--- src/rtl/cpu_ctrl_pkg.sv ---
// Shared definitions for the CPU control sequencer: opcodes, IR fields, state encoding, decode helpers.
package cpu_ctrl_pkg;

  localparam int unsigned NUM_REGS = 16;
  localparam int unsigned OP_W     = 5;
  localparam int unsigned REG_W    = 4;
  localparam int unsigned STATE_W  = 4;

  // IR field bit positions
  localparam int unsigned OP_MSB = 31;
  localparam int unsigned OP_LSB = 27;
  localparam int unsigned RA_MSB = 26;
  localparam int unsigned RA_LSB = 23;
  localparam int unsigned RB_MSB = 22;
  localparam int unsigned RB_LSB = 19;
  localparam int unsigned RC_MSB = 18;
  localparam int unsigned RC_LSB = 15;

  localparam logic [OP_W-1:0] OP_LD   = 5'b00000;
  localparam logic [OP_W-1:0] OP_LDI  = 5'b00001;
  localparam logic [OP_W-1:0] OP_ST   = 5'b00010;
  localparam logic [OP_W-1:0] OP_ADD  = 5'b00011;
  localparam logic [OP_W-1:0] OP_SUB  = 5'b00100;
  localparam logic [OP_W-1:0] OP_SHR  = 5'b00101;
  localparam logic [OP_W-1:0] OP_SHRA = 5'b00110;
  localparam logic [OP_W-1:0] OP_SHL  = 5'b00111;
  localparam logic [OP_W-1:0] OP_ROR  = 5'b01000;
  localparam logic [OP_W-1:0] OP_ROL  = 5'b01001;
  localparam logic [OP_W-1:0] OP_AND  = 5'b01010;
  localparam logic [OP_W-1:0] OP_OR   = 5'b01011;
  localparam logic [OP_W-1:0] OP_ADDI = 5'b01100;
  localparam logic [OP_W-1:0] OP_ANDI = 5'b01101;
  localparam logic [OP_W-1:0] OP_ORI  = 5'b01110;
  localparam logic [OP_W-1:0] OP_DIV  = 5'b01111;
  localparam logic [OP_W-1:0] OP_MUL  = 5'b10000;
  localparam logic [OP_W-1:0] OP_NEG  = 5'b10001;
  localparam logic [OP_W-1:0] OP_NOT  = 5'b10010;
  localparam logic [OP_W-1:0] OP_BR   = 5'b10011;
  localparam logic [OP_W-1:0] OP_JR   = 5'b10100;
  localparam logic [OP_W-1:0] OP_JAL  = 5'b10101;
  localparam logic [OP_W-1:0] OP_IN   = 5'b10110;
  localparam logic [OP_W-1:0] OP_OUT  = 5'b10111;
  localparam logic [OP_W-1:0] OP_MFLO = 5'b11000;
  localparam logic [OP_W-1:0] OP_MFHI = 5'b11001;
  localparam logic [OP_W-1:0] OP_NOP  = 5'b11010;
  localparam logic [OP_W-1:0] OP_HALT = 5'b11011;

  // T3..T7 must stay consecutive: the execute sequencer steps by +1
  typedef enum logic [STATE_W-1:0] {
    S_RST   = 4'd0,
    S_T0    = 4'd1,
    S_T1    = 4'd2,
    S_T2    = 4'd3,
    S_T3    = 4'd4,
    S_T4    = 4'd5,
    S_T5    = 4'd6,
    S_T6    = 4'd7,
    S_T7    = 4'd8,
    S_PAUSE = 4'd9,
    S_HALT  = 4'd10
  } state_t;

  typedef enum logic [3:0] {
    CL_ALU3, CL_IMM, CL_UNARY, CL_MULDIV, CL_LD, CL_ST, CL_MFHI, CL_MFLO,
    CL_IN, CL_OUT, CL_JR, CL_JAL, CL_BR, CL_NOP, CL_HALT, CL_UNDEF
  } op_class_t;

  function automatic op_class_t op_class(input logic [OP_W-1:0] op);
    op_class_t c;
    case (op)
      OP_ADD, OP_SUB, OP_SHR, OP_SHRA, OP_SHL,
      OP_ROR, OP_ROL, OP_AND, OP_OR:           c = CL_ALU3;
      OP_ADDI, OP_ANDI, OP_ORI, OP_LDI:        c = CL_IMM;
      OP_NEG, OP_NOT:                          c = CL_UNARY;
      OP_MUL, OP_DIV:                          c = CL_MULDIV;
      OP_LD:                                   c = CL_LD;
      OP_ST:                                   c = CL_ST;
      OP_MFHI:                                 c = CL_MFHI;
      OP_MFLO:                                 c = CL_MFLO;
      OP_IN:                                   c = CL_IN;
      OP_OUT:                                  c = CL_OUT;
      OP_JR:                                   c = CL_JR;
      OP_JAL:                                  c = CL_JAL;
      OP_BR:                                   c = CL_BR;
      OP_NOP:                                  c = CL_NOP;
      OP_HALT:                                 c = CL_HALT;
      default:                                 c = CL_UNDEF;
    endcase
    return c;
  endfunction

  // Final execute state of each class; the sequencer returns to T0 after it
  function automatic state_t last_step(input op_class_t cls);
    state_t s;
    case (cls)
      CL_ALU3, CL_IMM:     s = S_T5;
      CL_UNARY, CL_JAL:    s = S_T4;
      CL_MULDIV, CL_BR:    s = S_T6;
      CL_LD, CL_ST:        s = S_T7;
      default:             s = S_T3;
    endcase
    return s;
  endfunction

  // ALU function for the class's ALU step; address and branch-target math use add
  function automatic logic [OP_W-1:0] alu_select(input op_class_t cls, input logic [OP_W-1:0] op);
    logic [OP_W-1:0] f;
    case (cls)
      CL_ALU3, CL_UNARY, CL_MULDIV: f = op;
      CL_IMM: begin
        case (op)
          OP_ANDI: f = OP_AND;
          OP_ORI:  f = OP_OR;
          default: f = OP_ADD;
        endcase
      end
      CL_LD, CL_ST, CL_BR:          f = OP_ADD;
      default:                      f = '0;
    endcase
    return f;
  endfunction

endpackage

--- src/rtl/reg_select_decode.sv ---
// Maps a 4-bit register field onto a one-hot register-file select vector.
module reg_select_decode
  import cpu_ctrl_pkg::*;
(
  input  logic [REG_W-1:0]    field,
  output logic [NUM_REGS-1:0] onehot
);

  assign onehot = NUM_REGS'(1) << field;

endmodule

--- src/rtl/control_unit.sv ---
// Hardwired Moore control sequencer for the 32-bit DataPath: fetch T0-T2, per-class execute T3-T7.
// Optional build macro ILLEGAL_OPCODE_TRAP_EN adds a sticky 'illegal' flag and halts on undefined opcodes.
module control_unit
  import cpu_ctrl_pkg::*;
(
  input  logic                clock,
  input  logic                clear,
  input  logic [31:0]         IR,
  input  logic                con_ff,
  input  logic                stop,
  output logic                PCout,
  output logic                Zhi_out,
  output logic                Zlo_out,
  output logic                MDRout,
  output logic                HIout,
  output logic                LOout,
  output logic                Inport_out,
  output logic                Cout,
  output logic [NUM_REGS-1:0] R_out,
  output logic                MARin,
  output logic                PCin,
  output logic                MDRin,
  output logic                IRin,
  output logic                RYin,
  output logic                RZin,
  output logic                HIin,
  output logic                LOin,
  output logic                CONin,
  output logic                Outport_in,
  output logic [NUM_REGS-1:0] R_in,
  output logic                IncPC,
  output logic                Mem_read,
  output logic                Mem_write,
  output logic [OP_W-1:0]     opcode,
  output logic                run
`ifdef ILLEGAL_OPCODE_TRAP_EN
  ,
  output logic                illegal
`endif
);

  state_t                state;
  state_t                state_next;
  op_class_t             cls;
  logic [OP_W-1:0]       alu_op;
  logic [NUM_REGS-1:0]   ra_sel;
  logic [NUM_REGS-1:0]   rb_sel;
  logic [NUM_REGS-1:0]   rc_sel;
  logic                  unused_ir;

  assign cls       = op_class(IR[OP_MSB:OP_LSB]);
  assign alu_op    = alu_select(cls, IR[OP_MSB:OP_LSB]);
  assign unused_ir = ^IR[RC_LSB-1:0];

  reg_select_decode u_ra (.field(IR[RA_MSB:RA_LSB]), .onehot(ra_sel));
  reg_select_decode u_rb (.field(IR[RB_MSB:RB_LSB]), .onehot(rb_sel));
  reg_select_decode u_rc (.field(IR[RC_MSB:RC_LSB]), .onehot(rc_sel));

  // State register; clear wins from any state, including mid-instruction
  always_ff @(posedge clock) begin
    if (!clear) state <= S_RST;
    else        state <= state_next;
  end

  // Next-state sequencing
  always_comb begin
    state_next = state;
    case (state)
      S_RST:   state_next = S_T0;
      S_T0:    state_next = stop ? S_PAUSE : S_T1;
      S_T1:    state_next = S_T2;
      S_T2: begin
`ifdef ILLEGAL_OPCODE_TRAP_EN
        state_next = (cls == CL_UNDEF) ? S_HALT : S_T3;
`else
        state_next = S_T3;
`endif
      end
      S_PAUSE: state_next = stop ? S_PAUSE : S_T0;
      S_HALT:  state_next = S_HALT;
      default: begin
        if (state == S_T3 && cls == CL_HALT)  state_next = S_HALT;
        else if (state >= last_step(cls))    state_next = S_T0;
        else                                 state_next = state_t'(state + STATE_W'(1));
      end
    endcase
  end

  // Moore strobe decode from state and IR
  always_comb begin
    PCout      = 1'b0;
    Zhi_out    = 1'b0;
    Zlo_out    = 1'b0;
    MDRout     = 1'b0;
    HIout      = 1'b0;
    LOout      = 1'b0;
    Inport_out = 1'b0;
    Cout       = 1'b0;
    R_out      = '0;
    MARin      = 1'b0;
    PCin       = 1'b0;
    MDRin      = 1'b0;
    IRin       = 1'b0;
    RYin       = 1'b0;
    RZin       = 1'b0;
    HIin       = 1'b0;
    LOin       = 1'b0;
    CONin      = 1'b0;
    Outport_in = 1'b0;
    R_in       = '0;
    IncPC      = 1'b0;
    Mem_read   = 1'b0;
    Mem_write  = 1'b0;
    opcode     = '0;
    run        = 1'b1;
    case (state)
      S_T0: begin
        PCout = 1'b1; MARin = 1'b1; IncPC = 1'b1; RZin = 1'b1;
      end
      S_T1: begin
        Zlo_out = 1'b1; PCin = 1'b1; Mem_read = 1'b1; MDRin = 1'b1;
      end
      S_T2: begin
        MDRout = 1'b1; IRin = 1'b1;
      end
      S_T3: begin
        case (cls)
          CL_ALU3, CL_IMM, CL_LD, CL_ST: begin R_out = rb_sel; RYin = 1'b1; end
          CL_UNARY:  begin R_out = rb_sel; opcode = alu_op; RZin = 1'b1; end
          CL_MULDIV: begin R_out = ra_sel; RYin = 1'b1; end
          CL_MFHI:   begin HIout = 1'b1; R_in = ra_sel; end
          CL_MFLO:   begin LOout = 1'b1; R_in = ra_sel; end
          CL_IN:     begin Inport_out = 1'b1; R_in = ra_sel; end
          CL_OUT:    begin R_out = ra_sel; Outport_in = 1'b1; end
          CL_JR:     begin R_out = ra_sel; PCin = 1'b1; end
          CL_JAL:    begin PCout = 1'b1; R_in = NUM_REGS'(1) << (NUM_REGS - 1); end
          CL_BR:     begin R_out = ra_sel; CONin = 1'b1; end
          default:   ;
        endcase
      end
      S_T4: begin
        case (cls)
          CL_ALU3:   begin R_out = rc_sel; opcode = alu_op; RZin = 1'b1; end
          CL_IMM, CL_LD, CL_ST: begin Cout = 1'b1; opcode = alu_op; RZin = 1'b1; end
          CL_UNARY:  begin Zlo_out = 1'b1; R_in = ra_sel; end
          CL_MULDIV: begin R_out = rb_sel; opcode = alu_op; RZin = 1'b1; end
          CL_JAL:    begin R_out = ra_sel; PCin = 1'b1; end
          CL_BR:     begin PCout = 1'b1; RYin = 1'b1; end
          default:   ;
        endcase
      end
      S_T5: begin
        case (cls)
          CL_ALU3, CL_IMM: begin Zlo_out = 1'b1; R_in = ra_sel; end
          CL_LD, CL_ST:    begin Zlo_out = 1'b1; MARin = 1'b1; end
          CL_MULDIV:       begin Zlo_out = 1'b1; LOin = 1'b1; end
          CL_BR:           begin Cout = 1'b1; opcode = alu_op; RZin = 1'b1; end
          default:         ;
        endcase
      end
      S_T6: begin
        case (cls)
          CL_LD:     begin Mem_read = 1'b1; MDRin = 1'b1; end
          CL_ST:     begin R_out = ra_sel; MDRin = 1'b1; end
          CL_MULDIV: begin Zhi_out = 1'b1; HIin = 1'b1; end
          CL_BR:     begin Zlo_out = 1'b1; PCin = con_ff; end
          default:   ;
        endcase
      end
      S_T7: begin
        case (cls)
          CL_LD:   begin MDRout = 1'b1; R_in = ra_sel; end
          CL_ST:   Mem_write = 1'b1;
          default: ;
        endcase
      end
      S_PAUSE, S_HALT: run = 1'b0;
      default: ;
    endcase
  end

`ifdef ILLEGAL_OPCODE_TRAP_EN
  // Sticky flag: set on the T2 dispatch of an undefined opcode, cleared only by reset
  always_ff @(posedge clock) begin
    if (!clear)                                  illegal <= 1'b0;
    else if (state == S_T2 && cls == CL_UNDEF)   illegal <= 1'b1;
  end
`endif

endmodule

--- config.mk ---
export PLATFORM = asap7
export DESIGN_NAME = control_unit
export DESIGN_NICKNAME = d
export VERILOG_FILES = /design/src/rtl/cpu_ctrl_pkg.sv /design/src/rtl/reg_select_decode.sv /design/src/rtl/control_unit.sv
export SDC_FILE = /design/constraint.sdc
export NUM_CORES = 1
export LEC_CHECK = 0
export CAP_MARGIN = 30
export CELL_PAD_IN_SITES_DETAIL_PLACEMENT = 1
export CELL_PAD_IN_SITES_GLOBAL_PLACEMENT = 2
export CORE_UTILIZATION = 36
export CORNER = BC
export DETAILED_ROUTE_END_ITERATION = 6
export DONT_BUFFER_PORTS = 1
export PLACE_DENSITY = 0.94
export RECOVER_POWER = 25
export SYNTH_ARGS = -nofsm -noshare
export SYNTH_HDL_FRONTEND = slang
export SYNTH_SLANG_ARGS = --single-unit
--- constraint.sdc ---
# times in ps, capacitances in fF
create_clock -name clock -period 240 [get_ports clock]
set_input_delay 24 -clock clock [delete_from_list [all_inputs] [get_ports clock]]
set_output_delay 24 -clock clock [all_outputs]
set_load 1 [all_outputs]
--- asap7_excerpts/config.mk ---
# Some lines of asap7/config.mk
# A value set with ?= is a default, which the design's own settings replace.
export DONT_USE_CELLS          = *x1p*_ASAP7* *xp*_ASAP7*
export DONT_USE_CELLS          += SDF* ICG*
export PLACE_DENSITY ?= 0.60
export MIN_ROUTING_LAYER       ?= M2
export MIN_CLK_ROUTING_LAYER   ?= M4
export MAX_ROUTING_LAYER       ?= M7
--- asap7_excerpts/tech.lef ---
# Some lines of asap7/lef/asap7_tech_1x_201209.lef
LAYER M2
  TYPE ROUTING ;
  DIRECTION HORIZONTAL ;
  WIDTH 0.018 ;
  PITCH 0.045 0.036 ;
END M2
LAYER M3
  TYPE ROUTING ;
  DIRECTION VERTICAL ;
  PITCH 0.036 ;
  WIDTH 0.018 ;
END M3
LAYER M4
  TYPE ROUTING ;
  DIRECTION HORIZONTAL ;
  PITCH 0.048 ;
  WIDTH 0.024 ;
END M4
LAYER M5
  TYPE ROUTING ;
  DIRECTION VERTICAL ;
  PITCH 0.048 ;
  WIDTH 0.024 ;
END M5
LAYER M6
  TYPE ROUTING ;
  DIRECTION HORIZONTAL ;
  PITCH 0.064 ;
  WIDTH 0.032 ;
END M6
LAYER M7
  TYPE ROUTING ;
  DIRECTION VERTICAL ;
  PITCH 0.064 ;
  WIDTH 0.032 ;
  TYPE ROUTING ;
  DIRECTION VERTICAL ;
END M7
# Some lines of asap7/lef/asap7sc7p5t_28_R_1x_220121a.lef
SITE asap7sc7p5t
  CLASS CORE ;
  SIZE 0.054 BY 0.270 ;
END asap7sc7p5t
--- asap7_excerpts/setRC.tcl ---
# Some lines of asap7/setRC.tcl
# kohm/um and fF/um, for estimates until the routed wires are extracted.
set_layer_rc -layer M2 -resistance 4.62311E-02 -capacitance 1.84542E-01
set_layer_rc -layer M3 -resistance 3.63251E-02 -capacitance 1.53955E-01
set_layer_rc -layer M4 -resistance 2.03083E-02 -capacitance 1.89434E-01
set_layer_rc -layer M5 -resistance 1.93005E-02 -capacitance 1.71593E-01
set_layer_rc -layer M6 -resistance 1.18619E-02 -capacitance 1.76146E-01
set_layer_rc -layer M7 -resistance 1.25311E-02 -capacitance 1.47030E-01
set_wire_rc -signal -resistance 3.23151E-02 -capacitance 1.73323E-01
set_wire_rc -clock -resistance 5.13971E-02 -capacitance 1.44549E-01
--- asap7_excerpts/cells.lib ---
/* An excerpt, not the whole library; the values are those that the flow read. Cells: for some kinds
   of gate, the type with the most total area after synthesis of the first run. Some cells of the
   worst setup path after synthesis of the first run are included. Delay tables are given for some
   arcs of that path, cut to the rows and columns near its slews and loads. Units and nominal
   conditions, the same in each file, are given once. Everything else is left out. */
/* asap7/lib/NLDM/asap7sc7p5t_AO_RVT_FF_nldm_211120.lib.gz */
library (asap7sc7p5t_AO_RVT_FF_nldm_211120) {
  delay_model : table_lookup;
  capacitive_load_unit (1,ff);
  leakage_power_unit : "1pW";
  time_unit : "1ps";
  voltage_unit : "1V";
  input_threshold_pct_fall : 50;
  input_threshold_pct_rise : 50;
  nom_temperature : 0;
  nom_voltage : 0.77;
  output_threshold_pct_fall : 50;
  output_threshold_pct_rise : 50;
  slew_lower_threshold_pct_fall : 10;
  slew_lower_threshold_pct_rise : 10;
  slew_upper_threshold_pct_fall : 90;
  slew_upper_threshold_pct_rise : 90;
  operating_conditions (PVT_0P77V_0C) {
    process : 1;
    temperature : 0;
    voltage : 0.77;
  }
  lu_table_template (delay_template_7x7_x1) {
    variable_1 : input_net_transition;
    variable_2 : total_output_net_capacitance;
  }
  cell (AO21x1_ASAP7_75t_R) {
    area : 0.08748;
    leakage_power () {
      value : 82.0151;
    }
    pin (Y) {
      direction : output;
      function : "(A1 * A2) + (B)";
      max_capacitance : 46.08;
    }
    pin (A1) {
      direction : input;
      capacitance : 0.620008;
    }
    pin (A2) {
      direction : input;
      capacitance : 0.634173;
    }
    pin (B) {
      direction : input;
      capacitance : 0.634463;
    }
  }
  cell (AO31x2_ASAP7_75t_R) {
    area : 0.23328;
    pin (Y) {
      direction : output;
      function : "(A1 * A2 * A3) + (B)";
      max_capacitance : 92.16;
      timing () {
        related_pin : "A3";
        timing_sense : positive_unate;
        timing_type : combinational;
        cell_fall (delay_template_7x7_x1) {
          index_1 ("5, 10");
          index_2 ("1.44, 2.88, 5.76");
          values ( \
            "14.9524, 17.1917, 21.0061", \
            "16.173, 18.4038, 22.2253" \
          );
        }
      }
    }
    pin (A1) {
      direction : input;
      capacitance : 1.23661;
    }
    pin (A2) {
      direction : input;
      capacitance : 1.15767;
    }
    pin (A3) {
      direction : input;
      capacitance : 1.1476;
    }
    pin (B) {
      direction : input;
      capacitance : 0.995971;
    }
  }
}
/* asap7/lib/NLDM/asap7sc7p5t_INVBUF_RVT_FF_nldm_220122.lib.gz */
library (asap7sc7p5t_INVBUF_RVT_FF_nldm_211120) {
  lu_table_template (delay_template_7x7_x1) {
    variable_1 : input_net_transition;
    variable_2 : total_output_net_capacitance;
  }
  cell (BUFx6f_ASAP7_75t_R) {
    area : 0.1458;
    pin (Y) {
      direction : output;
      function : "A";
      max_capacitance : 184.32;
      timing () {
        related_pin : "A";
        timing_sense : positive_unate;
        timing_type : combinational;
        cell_fall (delay_template_7x7_x1) {
          index_1 ("10, 20");
          index_2 ("5.76, 11.52");
          values ( \
            "14.9841, 17.745", \
            "18.0847, 20.795" \
          );
        }
      }
    }
    pin (A) {
      direction : input;
      capacitance : 1.33316;
    }
  }
}
/* asap7/lib/NLDM/asap7sc7p5t_OA_RVT_FF_nldm_211120.lib.gz */
library (asap7sc7p5t_OA_RVT_FF_nldm_211120) {
  cell (OA211x2_ASAP7_75t_R) {
    area : 0.11664;
    leakage_power () {
      value : 109.87;
    }
    pin (Y) {
      direction : output;
      function : "(A1 * B * C) + (A2 * B * C)";
      max_capacitance : 92.16;
    }
    pin (A1) {
      direction : input;
      capacitance : 0.541166;
    }
    pin (A2) {
      direction : input;
      capacitance : 0.570419;
    }
    pin (B) {
      direction : input;
      capacitance : 0.437017;
    }
    pin (C) {
      direction : input;
      capacitance : 0.447261;
    }
  }
}
/* asap7/lib/NLDM/asap7sc7p5t_SIMPLE_RVT_FF_nldm_211120.lib.gz */
library (asap7sc7p5t_SIMPLE_RVT_FF_nldm_250407) {
  lu_table_template (delay_template_7x7) {
    variable_1 : input_net_transition;
    variable_2 : total_output_net_capacitance;
  }
  cell (AND2x2_ASAP7_75t_R) {
    area : 0.08748;
    pin (Y) {
      direction : output;
      function : "(A * B)";
      max_capacitance : 92.16;
      timing () {
        related_pin : "B";
        timing_sense : positive_unate;
        timing_type : combinational;
        cell_fall (delay_template_7x7) {
          index_1 ("20, 40, 80");
          index_2 ("2.88, 5.76, 11.52");
          values ( \
            "20.9977, 24.8384, 31.8057", \
            "25.9486, 29.8863, 36.932", \
            "32.9329, 37.0757, 44.2087" \
          );
        }
      }
    }
    pin (A) {
      direction : input;
      capacitance : 0.565527;
    }
    pin (B) {
      direction : input;
      capacitance : 0.577011;
    }
  }
  cell (AND3x1_ASAP7_75t_R) {
    area : 0.08748;
    cell_leakage_power : 64.4823;
    leakage_power () {
      value : 64.4823;
    }
    pin (Y) {
      direction : output;
      function : "(A * B * C)";
      max_capacitance : 46.08;
    }
    pin (A) {
      direction : input;
      capacitance : 0.653322;
    }
    pin (B) {
      direction : input;
      capacitance : 0.612447;
    }
    pin (C) {
      direction : input;
      capacitance : 0.645417;
    }
  }
  cell (AND4x1_ASAP7_75t_R) {
    area : 0.10206;
    pin (Y) {
      direction : output;
      function : "(A * B * C * D)";
      max_capacitance : 46.08;
      timing () {
        related_pin : "B";
        timing_sense : positive_unate;
        timing_type : combinational;
        cell_fall (delay_template_7x7) {
          index_1 ("5, 10, 20");
          index_2 ("0.72, 1.44");
          values ( \
            "10.9878, 12.9142", \
            "12.6618, 14.5908", \
            "15.3836, 17.3641" \
          );
        }
      }
    }
    pin (A) {
      direction : input;
      capacitance : 0.65759;
    }
    pin (B) {
      direction : input;
      capacitance : 0.613859;
    }
    pin (C) {
      direction : input;
      capacitance : 0.612111;
    }
    pin (D) {
      direction : input;
      capacitance : 0.630056;
    }
  }
  cell (NOR2x1_ASAP7_75t_R) {
    area : 0.08748;
    pin (Y) {
      direction : output;
      function : "(!A * !B)";
      max_capacitance : 46.08;
      timing () {
        related_pin : "B";
        timing_sense : negative_unate;
        timing_type : combinational;
        cell_fall (delay_template_7x7) {
          index_1 ("20, 40, 80");
          index_2 ("2.88, 5.76");
          values ( \
            "15.6103, 22.5113", \
            "20.0074, 28.5541", \
            "25.8586, 37.1815" \
          );
        }
      }
    }
    pin (A) {
      direction : input;
      capacitance : 1.08944;
    }
    pin (B) {
      direction : input;
      capacitance : 1.10419;
    }
  }
  cell (OR3x1_ASAP7_75t_R) {
    area : 0.08748;
    pin (Y) {
      direction : output;
      function : "(A) + (B) + (C)";
      max_capacitance : 46.08;
      timing () {
        related_pin : "B";
        timing_sense : positive_unate;
        timing_type : combinational;
        cell_fall (delay_template_7x7) {
          index_1 ("5, 10, 20");
          index_2 ("0.72, 1.44");
          values ( \
            "19.2169, 21.7814", \
            "20.2748, 22.8326", \
            "22.4748, 25.0305" \
          );
        }
      }
    }
    pin (A) {
      direction : input;
      capacitance : 0.653695;
    }
    pin (B) {
      direction : input;
      capacitance : 0.613187;
    }
    pin (C) {
      direction : input;
      capacitance : 0.646268;
    }
  }
}
/* asap7/lib/NLDM/asap7sc7p5t_SEQ_RVT_FF_nldm_220123.lib */
library (asap7sc7p5t_SEQ_RVT_FF_nldm_220123) {
  lu_table_template (delay_template_7x7) {
    variable_1 : input_net_transition;
    variable_2 : total_output_net_capacitance;
  }
  cell (DFFHQNx1_ASAP7_75t_R) {
    area : 0.2916;
    leakage_power () {
      value : 150.698;
    }
    pin (QN) {
      direction : output;
      function : "IQN";
      max_capacitance : 46.08;
      timing () {
        related_pin : "CLK";
        timing_sense : non_unate;
        timing_type : rising_edge;
        cell_rise (delay_template_7x7) {
          index_1 ("5, 10, 20");
          index_2 ("2.88, 5.76");
          values ( \
            "42.5329, 51.6495", \
            "44.0722, 53.2093", \
            "46.6707, 55.7888" \
          );
        }
      }
    }
    pin (CLK) {
      direction : input;
      capacitance : 0.52201;
    }
    pin (D) {
      direction : input;
      capacitance : 0.62135;
    }
    ff (IQN,IQNN) {
      clocked_on : "CLK";
      next_state : "!D";
    }
  }
}
Word-level counts from Yosys, hierarchy flattened
Memories as Yosys holds them, arrays and structs flattened.
Index checks and enable logic that the tools add are counted.
Widths: inputs -> output; s select.
Word-level totals
  bits in registers: 4
  ROM bits: 192
  input port bits: 36
  output and inout port bits: 59
  logic and storage cells: 105
  memories kept: 2
Memory list
  (name not given): depth 32, bits a word 4, read ports 1, clocked after Yosys merged registers in 0, write ports 0, line cpu_ctrl_pkg.sv:70  | case (op)
  (name not given): depth 16, bits a word 4, read ports 1, clocked after Yosys merged registers in 0, write ports 0, line cpu_ctrl_pkg.sv:95  | case (cls)
Cells by class
  $add $sub $neg: 1
  order comparisons: 1
  eq/ne operators: 25
  shifts and indexed selects: 3
  multiplexer cells: 58
  reductions and logical operators: 14
Operators with widths (count)
  $pmux 16 s3: 2
  $mux 16: 4
  $pmux 16 s2: 2
  $pmux 16 s4: 1
  $shl 1x4->16 const A: 3
  $eq 4x4->1 const B: 9
  $eq 4x3->1 const B: 8
  $pmux 5 s3: 2
  $mux 1: 26
  $mux 4: 6
  $pmux 4 s6: 1
  $eq 4x2->1 const B: 4
  $mux 5: 3
  $pmux 1 s2: 6
  $pmux 1 s4: 3
  $reduce_or 3->1: 4
  $eq 5x4->1 const B: 2
  $reduce_or 5->1: 2
  $eq 4x1->1 const B: 2
  $logic_not 4->1: 2
  $pmux 4 s2: 1
  $reduce_or 2->1: 3
  $reduce_or 6->1: 1
  $add 4x1->4 const B: 1
  4 further kinds: 4

Longest topological paths before layout
Gate-level depths: netlist of the first run.
An unclocked memory read counts as a cell.
  depth after elaboration: 9
  gate-level depth with buffers: 8
  gate-level depth less buffers: 6

Hierarchy
Synthesis of the first run repeated with hierarchy kept, for this count alone.
Second synthesis, totals
  cell total of the unflattened synthesis: 296
  area, all modules: 32.178 µm²
By module, submodules not included
  control_unit: times used 1, cells an instance 218, area each 23.386 µm²
  reg_select_decode: times used 3, cells an instance 26, area each 2.931 µm²

Worst setup path before layout of the first run
Ideal clock, no wire load.
  path type: reg-to-output
  start: reg state[0]
  end: out R_in[15]
  data arrival time: 193.3 ps
  path slack: 22.7 ps
  stages on the path, launching flop included: 8
  path buffers: 1
  cells stage by stage: DFFHQNx1 > NOR2x1 > AND2x2 > AND4x1 > OR3x1 > OR3x2 > BUFx6f > AO31x2
Between the ends
  longest elaborated chain between the ends: 2
Ends and longest elaborated chain
  start: declaration: line control_unit.sv:42  | state_t state;
  start signal: assignment: line control_unit.sv:62  | else state <= state_next;
  $eq 4x4->1 / $eq 4x3->1 (equally long branches): line control_unit.sv:116  | case (state)
  $pmux 16 s4 (*): line control_unit.sv:116
  end: declaration: line control_unit.sv:30  | output logic [NUM_REGS-1:0] R_in,
Mark *: on every way between the ends. The rest lies on a longest branch, timed or not.

Final worst setup path of the first run
  start: reg state[1]
  end: out R_out[12]
Between the ends
  longest elaborated chain between the ends: 2
Ends and longest elaborated chain
  $eq 4x3->1: line control_unit.sv:116
  $pmux 16 s3 (*): line control_unit.sv:116
  end: declaration: line control_unit.sv:19  | output logic [NUM_REGS-1:0] R_out,
Marked as above.

Use of the excerpt's cells after synthesis of the first run
Cells by type
  AND3x1: count 30, area of all instances 2.624 µm²
  AO21x1: count 30, area of all instances 2.624 µm²
  AND2x2: count 28, area of all instances 2.449 µm²
  OA211x2: count 11, area of all instances 1.283 µm²
  DFFHQNx1: count 4, area of all instances 1.166 µm²
  NOR2x1: count 13, area of all instances 1.137 µm²
  AND4x1: count 11, area of all instances 1.123 µm²
  BUFx6f: count 6, area of all instances 0.875 µm²
  OR3x1: count 10, area of all instances 0.875 µm²
  AO31x2: count 1, area of all instances 0.233 µm²
  types not in the excerpt (33): count 124, area of all instances 13.064 µm²
  all cells: count 268, area of all instances 27.454 µm²

Cell delays on the worst setup path before layout of the first run
Ideal clock, no wire load.
Launch
  path type: reg-to-output
  launch clock arrival: 0.0 ps
Arcs
  DFFHQNx1: pins CLK to QN, edge in and out rise to rise, slew at the input 0.0 ps, fanout 6, load capacitance 4.44 fF, arc delay 45.9 ps
  NOR2x1: pins B to Y, edge in and out rise to fall, slew at the input 34.6 ps, fanout 6, load capacitance 4.02 fF, arc delay 22.0 ps
  AND2x2: pins B to Y, edge in and out fall to fall, slew at the input 27.2 ps, fanout 8, load capacitance 4.63 fF, arc delay 25.1 ps
  AND4x1: pins B to Y, edge in and out fall to fall, slew at the input 15.2 ps, fanout 2, load capacitance 1.27 fF, arc delay 15.6 ps
  OR3x1: pins B to Y, edge in and out fall to fall, slew at the input 8.9 ps, fanout 1, load capacitance 0.61 fF, arc delay 19.7 ps
  OR3x2: pins B to Y, edge in and out fall to fall, slew at the input 8.0 ps, fanout 7, load capacitance 5.13 fF, arc delay 31.2 ps
  BUFx6f: pins A to Y, edge in and out fall to fall, slew at the input 19.5 ps, fanout 10, load capacitance 6.79 fF, arc delay 18.4 ps
  AO31x2: pins A3 to Y, edge in and out fall to fall, slew at the input 9.5 ps, fanout 1, load capacitance 1.00 fF, arc delay 15.4 ps
End of the path
  data arrival time: 193.3 ps
  data required time: 216.0 ps
  path slack: 22.7 ps

==> results of run 1 <==
==> through the flow <==
stage               TNS (ps)  hold WS, ps
floorplan                  0         24.2
global placement           0         24.7
detailed placement         0         24.7
CTS                    -61.1         10.6
global route           -70.0         8.24
finish                 -1.31         9.28
==> final cells by class <==
type / instances / area (um2) / area share [%]
clock buffer: 3 / 0.219 / 0.720
inverter: 22 / 1.08 / 3.55
multi-input combinational: 223 / 23.8 / 78.3
sequential: 4 / 1.17 / 3.84
tap: 64 / 1.87 / 6.14
timing repair buffer: 24 / 2.26 / 7.44
==> worst paths after layout <==
kind                                             to  slack, ps  cells past startpoint
worst max-delay path                      R_out[12]         -1                      7
worst min-delay path            state[3]$_SDFF_PN0_          9                      2
worst max register to register  state[1]$_SDFF_PN0_         49                      7
worst min register to register  state[1]$_SDFF_PN0_         78                      3
==> per-layer routing <==
layer  vias to the layer above  GRT usage, %  share of wire (%)
M7                           -             0                  0
M6                           0             0                  0
M5                           0          2.01                4.5
M4                          41          2.94                 14
M3                         205          17.5                 48
M2                        1454          17.7                 34
M1                        1030             -                  -
==> critical path, delay by kind of cell, from the launching register on <==
family	cells	cell delay (ps)
compound gates	3	84
flops	1	42
simple gates	2	38
buf+inv	2	25
==> kinds of logic after synthesis <==
logic type / share of synthesized area [%]
DFF: 4.25
and+or+nand+nor: 44.7
buffers and inverters: 11.2
AOI/OAI and AO/OA: 37.5
xor gates and xnor gates: 2.34
==> timing repair <==
item	4_1_cts	5_1_grt
setup buffers	2	11
hold buffers	1	0
cloned	1	0
pin swaps	2	7
endpoints found under the hold margin	1	0
gates resized for setup	5	4
endpoints found under the setup margin	29	21
==> cell usage after synthesis, drive strengths merged, types with 2 or more instances <==
master | count | area [um2]
OR3 | 12 | 1.08
AND3 | 39 | 3.65
AND2 | 29 | 2.60
OAI21 | 5 | 0.583
INV | 22 | 1.08
NAND2 | 8 | 0.700
XOR2 | 2 | 0.321
AO22 | 4 | 0.525
AND4 | 11 | 1.12
AO32 | 12 | 1.40
AOI21 | 5 | 0.583
AO21 | 31 | 2.73
BUF | 20 | 2.00
OR2 | 7 | 0.612
OA21 | 6 | 0.612
OA211 | 11 | 1.28
NOR2 | 15 | 1.43
DFFHQN | 4 | 1.17
XNOR2 | 2 | 0.321
AND5 | 7 | 0.991
AO221 | 8 | 1.20
==> power by group <==
group          internal [uW]  switching [uW]
Clock                   16.5            10.8
Combinational            186             173
Sequential              43.0            10.6
==> reports/results.ini, run 1 <==
[yosys]
synthesis.nets=304
yosys_warnings=1
ys_seq_area_share_pct=4.25
syn_area_um2=27.5
synthCells=268
yosysUniqueCellTypes=43
postSynthAreaPerCell_um2=0.102
synth-async-reset-ratio_pct=0
ys_ff_latch=4
ys.flop_type=DFFHQNx1

[layout]
final_util_pct=40.4
finish.instance_area_um2=30.4
final_cell_mix=AO21x1, AND3x1, AND2x2
finalNonFillerCells=340
antenna_cells=0
largest_reg_flops=4
drive_gt1_share_pct=41.7
largest_registers=state x4
nFillCells=536
final_common_cell=AO21x1
syn_to_final_growth_pct=10.6
nets=314
largest-register=state

[routing]
drt-pass1-iter-count=4
m2_length_um=293
wl_m3_um=414
drc=0
first_iter_violations=87
drt-wirelength-per-cell_um=2.55
wl_m4_um=120
vias=2730
routed_via_density=8.03
ant_nets=0
drt-total-wl_um=868

[outcome]
violations=negative setup slack
run_status=finished with violations

[setup_path]
critPathMaxStageDelay_ps=42
cp-start-kind=register
crit_type=reg -> out
setup.worst_path.start=state[1]$_SDFF_PN0_
crit_required_ps=216
arrival_ps=217
critPathSlowestCell=DFFHQNx1
worstPathMaxFanout=5
reg2reg_from=state[0]$_SDFF_PN0_
path_cells=BUFx6f > INVx1 > AND2x2 > AND3x4 > AO221x2 > OA21x2 > AO222x2
cp-end-kind=output port

[global_route]
grt_remaining_overflow=0
grt_usage_pct=8.30
grt_pass1_wl_mm=1.24
grt_max_degree=27
grt_pass1_vias=2481

[timing]
finalSetupViolCount=1
slew_headroom_pct=85.4
rsz0062_at_grt=yes
worstMarginPinSlew_ps=46.8
fmax_mhz=4140
period_share_pct=101
finalClockSkew_ps=1.25
fin_ws_ps=-1.31
min_period_ps=241
finalMaxSlewViolations=0
hold_viol=0

[run]
maxCapViolCount=0

[power]
power_density_nw_per_um2=14500
power.total_uw=440
ir_drop_mv=3.29
leakagePower_uw=0.0216

[place]
numPortBuffers=0
place_area_um2=28.3
dp_hpwl_um=641
gp_congestion=0.517
dp.cells=322
pre_cts_slack_ps=16.0

[clock_network]
cts_tree=done
cts.clk_slew.worst_paths_ps=8
cts_made_buffers=3
clk_latency_ps=26
cts_buffer_depth=2
cts_root_buf=BUFx2
clock_sinks=4
h-tree-depth=1

[die]
die_area_um2=115
core_um2=75.1
start_util_pct=36.5
fp.dieH_um=10.7
row_count=32
die_w_um=10.7
boundaryPins=95

[hold_path]
min-delay-start=clear
min_path_type=in -> reg

Note: power is estimated with default switching activity, not from simulation.
==> run 2, diff against run 1 <==
- CORE_MARGIN: default -> 1.5
==> reports/results.ini, run 2 (synthesized netlist as in run 1, its figures left out) <==
[outcome]
run_status=finished clean  ; was finished with violations

[timing]
finalSetupViolCount=0  ; was 1
finalClockSkew_ps=0.942  ; was 1.25 ps
finalMaxSlewViolations=0  ; unchanged
hold_viol=0  ; unchanged
period_share_pct=99.7  ; was 101%
min_period_ps=239  ; was 241 ps
holdWs_ps=10.4  ; was 9.28 ps
slew_headroom_pct=86.0  ; was 85.4%
worstMarginPinSlew_ps=44.7  ; was 46.8 ps
fmax_mhz=4180  ; was 4140 MHz
rsz0062_at_grt=yes  ; unchanged

[routing]
drc=0  ; unchanged
drt-pass1-iter-count=2  ; was 4
m2_length_um=334  ; was 293 um
drt-wirelength-per-cell_um=2.65  ; was 2.55 um
routed_via_density=8.19  ; was 8.03
wl_m4_um=107  ; was 120 um
wl_m3_um=414  ; unchanged
vias=2768  ; was 2730
ant_nets=0  ; unchanged
drt-total-wl_um=897  ; was 868 um
first_iter_violations=133  ; was 87

[place]
gp_congestion=0.505  ; was 0.517
dp_hpwl_um=686  ; was 641 um
dp.cells=322  ; unchanged
numPortBuffers=0  ; unchanged
place_area_um2=28.3  ; about the same

[clock_network]
cts.clk_slew.worst_paths_ps=7  ; was 8 ps
h-tree-depth=1  ; unchanged
cts_tree=done  ; unchanged
cts_buffer_depth=2  ; unchanged
cts_root_buf=BUFx2  ; unchanged
clk_latency_ps=25  ; was 26 ps
clock_sinks=4  ; unchanged
cts_made_buffers=3  ; unchanged

[layout]
nets=314  ; unchanged
largest_reg_flops=4  ; unchanged
final_cell_mix=AO21x1, AND3x1, AND2x2  ; unchanged
nFillCells=516  ; was 536
final_common_cell=AO21x1  ; unchanged
finish.instance_area_um2=30.8  ; was 30.4 um2
largest-register=state  ; unchanged
finalNonFillerCells=338  ; was 340
syn_to_final_growth_pct=12.3  ; was 10.6%
antenna_cells=0  ; unchanged
largest_registers=state x4  ; unchanged
drive_gt1_share_pct=43.5  ; was 41.7%

[setup_path]
r2r_slack_ps=45  ; was 49 ps
critPathMaxStageDelay_ps=43  ; was 42 ps
path_cells=BUFx6f > INVx1 > AND2x4 > AND3x4 > AO221x2 > OA21x2 > AO222x2  ; was BUFx6f > INVx1 > AND2x2 > AND3x4 > AO221x2 > OA21x2 > AO222x2
reg2reg_from=state[1]$_SDFF_PN0_  ; was state[0]$_SDFF_PN0_
path_buf_inv=2  ; unchanged
path_delay_family=compound AO/OA/AOI/OAI gates  ; unchanged
reg2regPathDepth=7  ; unchanged
cp-start-kind=register  ; unchanged
crit_required_ps=216  ; about the same
worstPathMaxFanout=5  ; unchanged
regToRegEndpoint=state[1]$_SDFF_PN0_  ; unchanged
critPathSlowestCell=DFFHQNx1  ; unchanged
cp-end-kind=output port  ; unchanged
arrival_ps=215  ; was 217 ps
crit_type=reg -> out  ; unchanged

[hold_path]
min_path_cells=2  ; unchanged
min_path_type=in -> reg  ; unchanged
whs_endpoint=state[3]$_SDFF_PN0_  ; unchanged
min-delay-start=clear  ; unchanged

[global_route]
grt_remaining_overflow=0  ; unchanged
grt_pass1_wl_mm=1.32  ; was 1.24 mm
grt_max_degree=27  ; unchanged
grt_usage_pct=7.35  ; was 8.30%
grt_pass1_vias=2426  ; was 2481

[die]
start_util_pct=37.7  ; was 36.5%
row_count=31  ; was 32
die_area_um2=138  ; was 115 um2
boundaryPins=95  ; unchanged
fp.dieH_um=11.7  ; was 10.7 um
die_w_um=11.7  ; was 10.7 um
core_um2=72.8  ; was 75.1 um2

[power]
power_density_nw_per_um2=13900  ; was 14500 nW/um2
ir_drop_mv=3.27  ; was 3.29 mV
leakagePower_uw=0.0222  ; was 0.0216 uW

[run]
maxCapViolCount=0  ; unchanged

## run 2: metrics by stage
step	total power, uW	util [%]	setup slack (ps)	setup TNS [ps]
after floorplan	324	-	22.7	0
after global placement	344	38.9	15.8	0
after detailed placement	347	38.9	12.3	0
after CTS	417	41.2	0.563	0
after global routing	445	42.4	-4.80	-29.6
final	427	42.4	0.711	0
## run 2: area by class of cell
cell class	count	area, um2	area share (%)
Clock buffer	3	0.219	0.709
Multi-Input combinational cell	223	24.2	78.5
Tap cell	62	1.81	5.86
Inverter	22	1.08	3.50
Sequential cell	4	1.18	3.83
Timing Repair Buffer	24	2.35	7.61
## run 2: power by group
part           total (uW)  internal (uW)  switching [uW]  leakage, uW
sequential           55.6           44.0            11.7     0.000684
clock                26.5           16.4            10.1     0.000130
combinational         345            178             167       0.0214
total                 427            238             189       0.0222
## run 2: worst max path at each step
stage | from | to | slack (ps) | depth (start not counted)
floorplan | state[0]$_SDFF_PN0_ | R_in[15] | 23 | 7
finish | state[1]$_SDFF_PN0_ | R_out[12] | 0.7 | 7
CTS | state[2]$_SDFF_PN0_ | R_out[12] | 0.6 | 7
detailed placement | state[1]$_SDFF_PN0_ | R_out[10] | 12 | 7
global route | state[1]$_SDFF_PN0_ | R_out[12] | -5 | 7
global placement | state[1]$_SDFF_PN0_ | R_out[8] | 16 | 7
## run 2: worst reg2reg max path, delay by kind of cell (launching register included)
kind,cells,stage delay (ps)
simple gates,3,67
buf+inv,1,15
flops,1,43
compound gates,3,61
## run 2: routing by layer
metal | part of all wire (%) | track usage [%]
M2 | 37 | 16.7
M3 | 46 | 14.4
M4 | 12 | 2.31
M5 | 4.7 | 2.14
M6 | 0 | 0
M7 | 0 | 0
## run 2: what timing repair did
item | in CTS | in global routing
endpoints found under the setup margin | 33 | 29
pin swaps | 5 | 15
hold buffers | 1 | 0
setup buffers | 8 | 3
resized for setup | 10 | 10
hold endpoints to repair | 1 | 0
gates cloned | 1 | 0
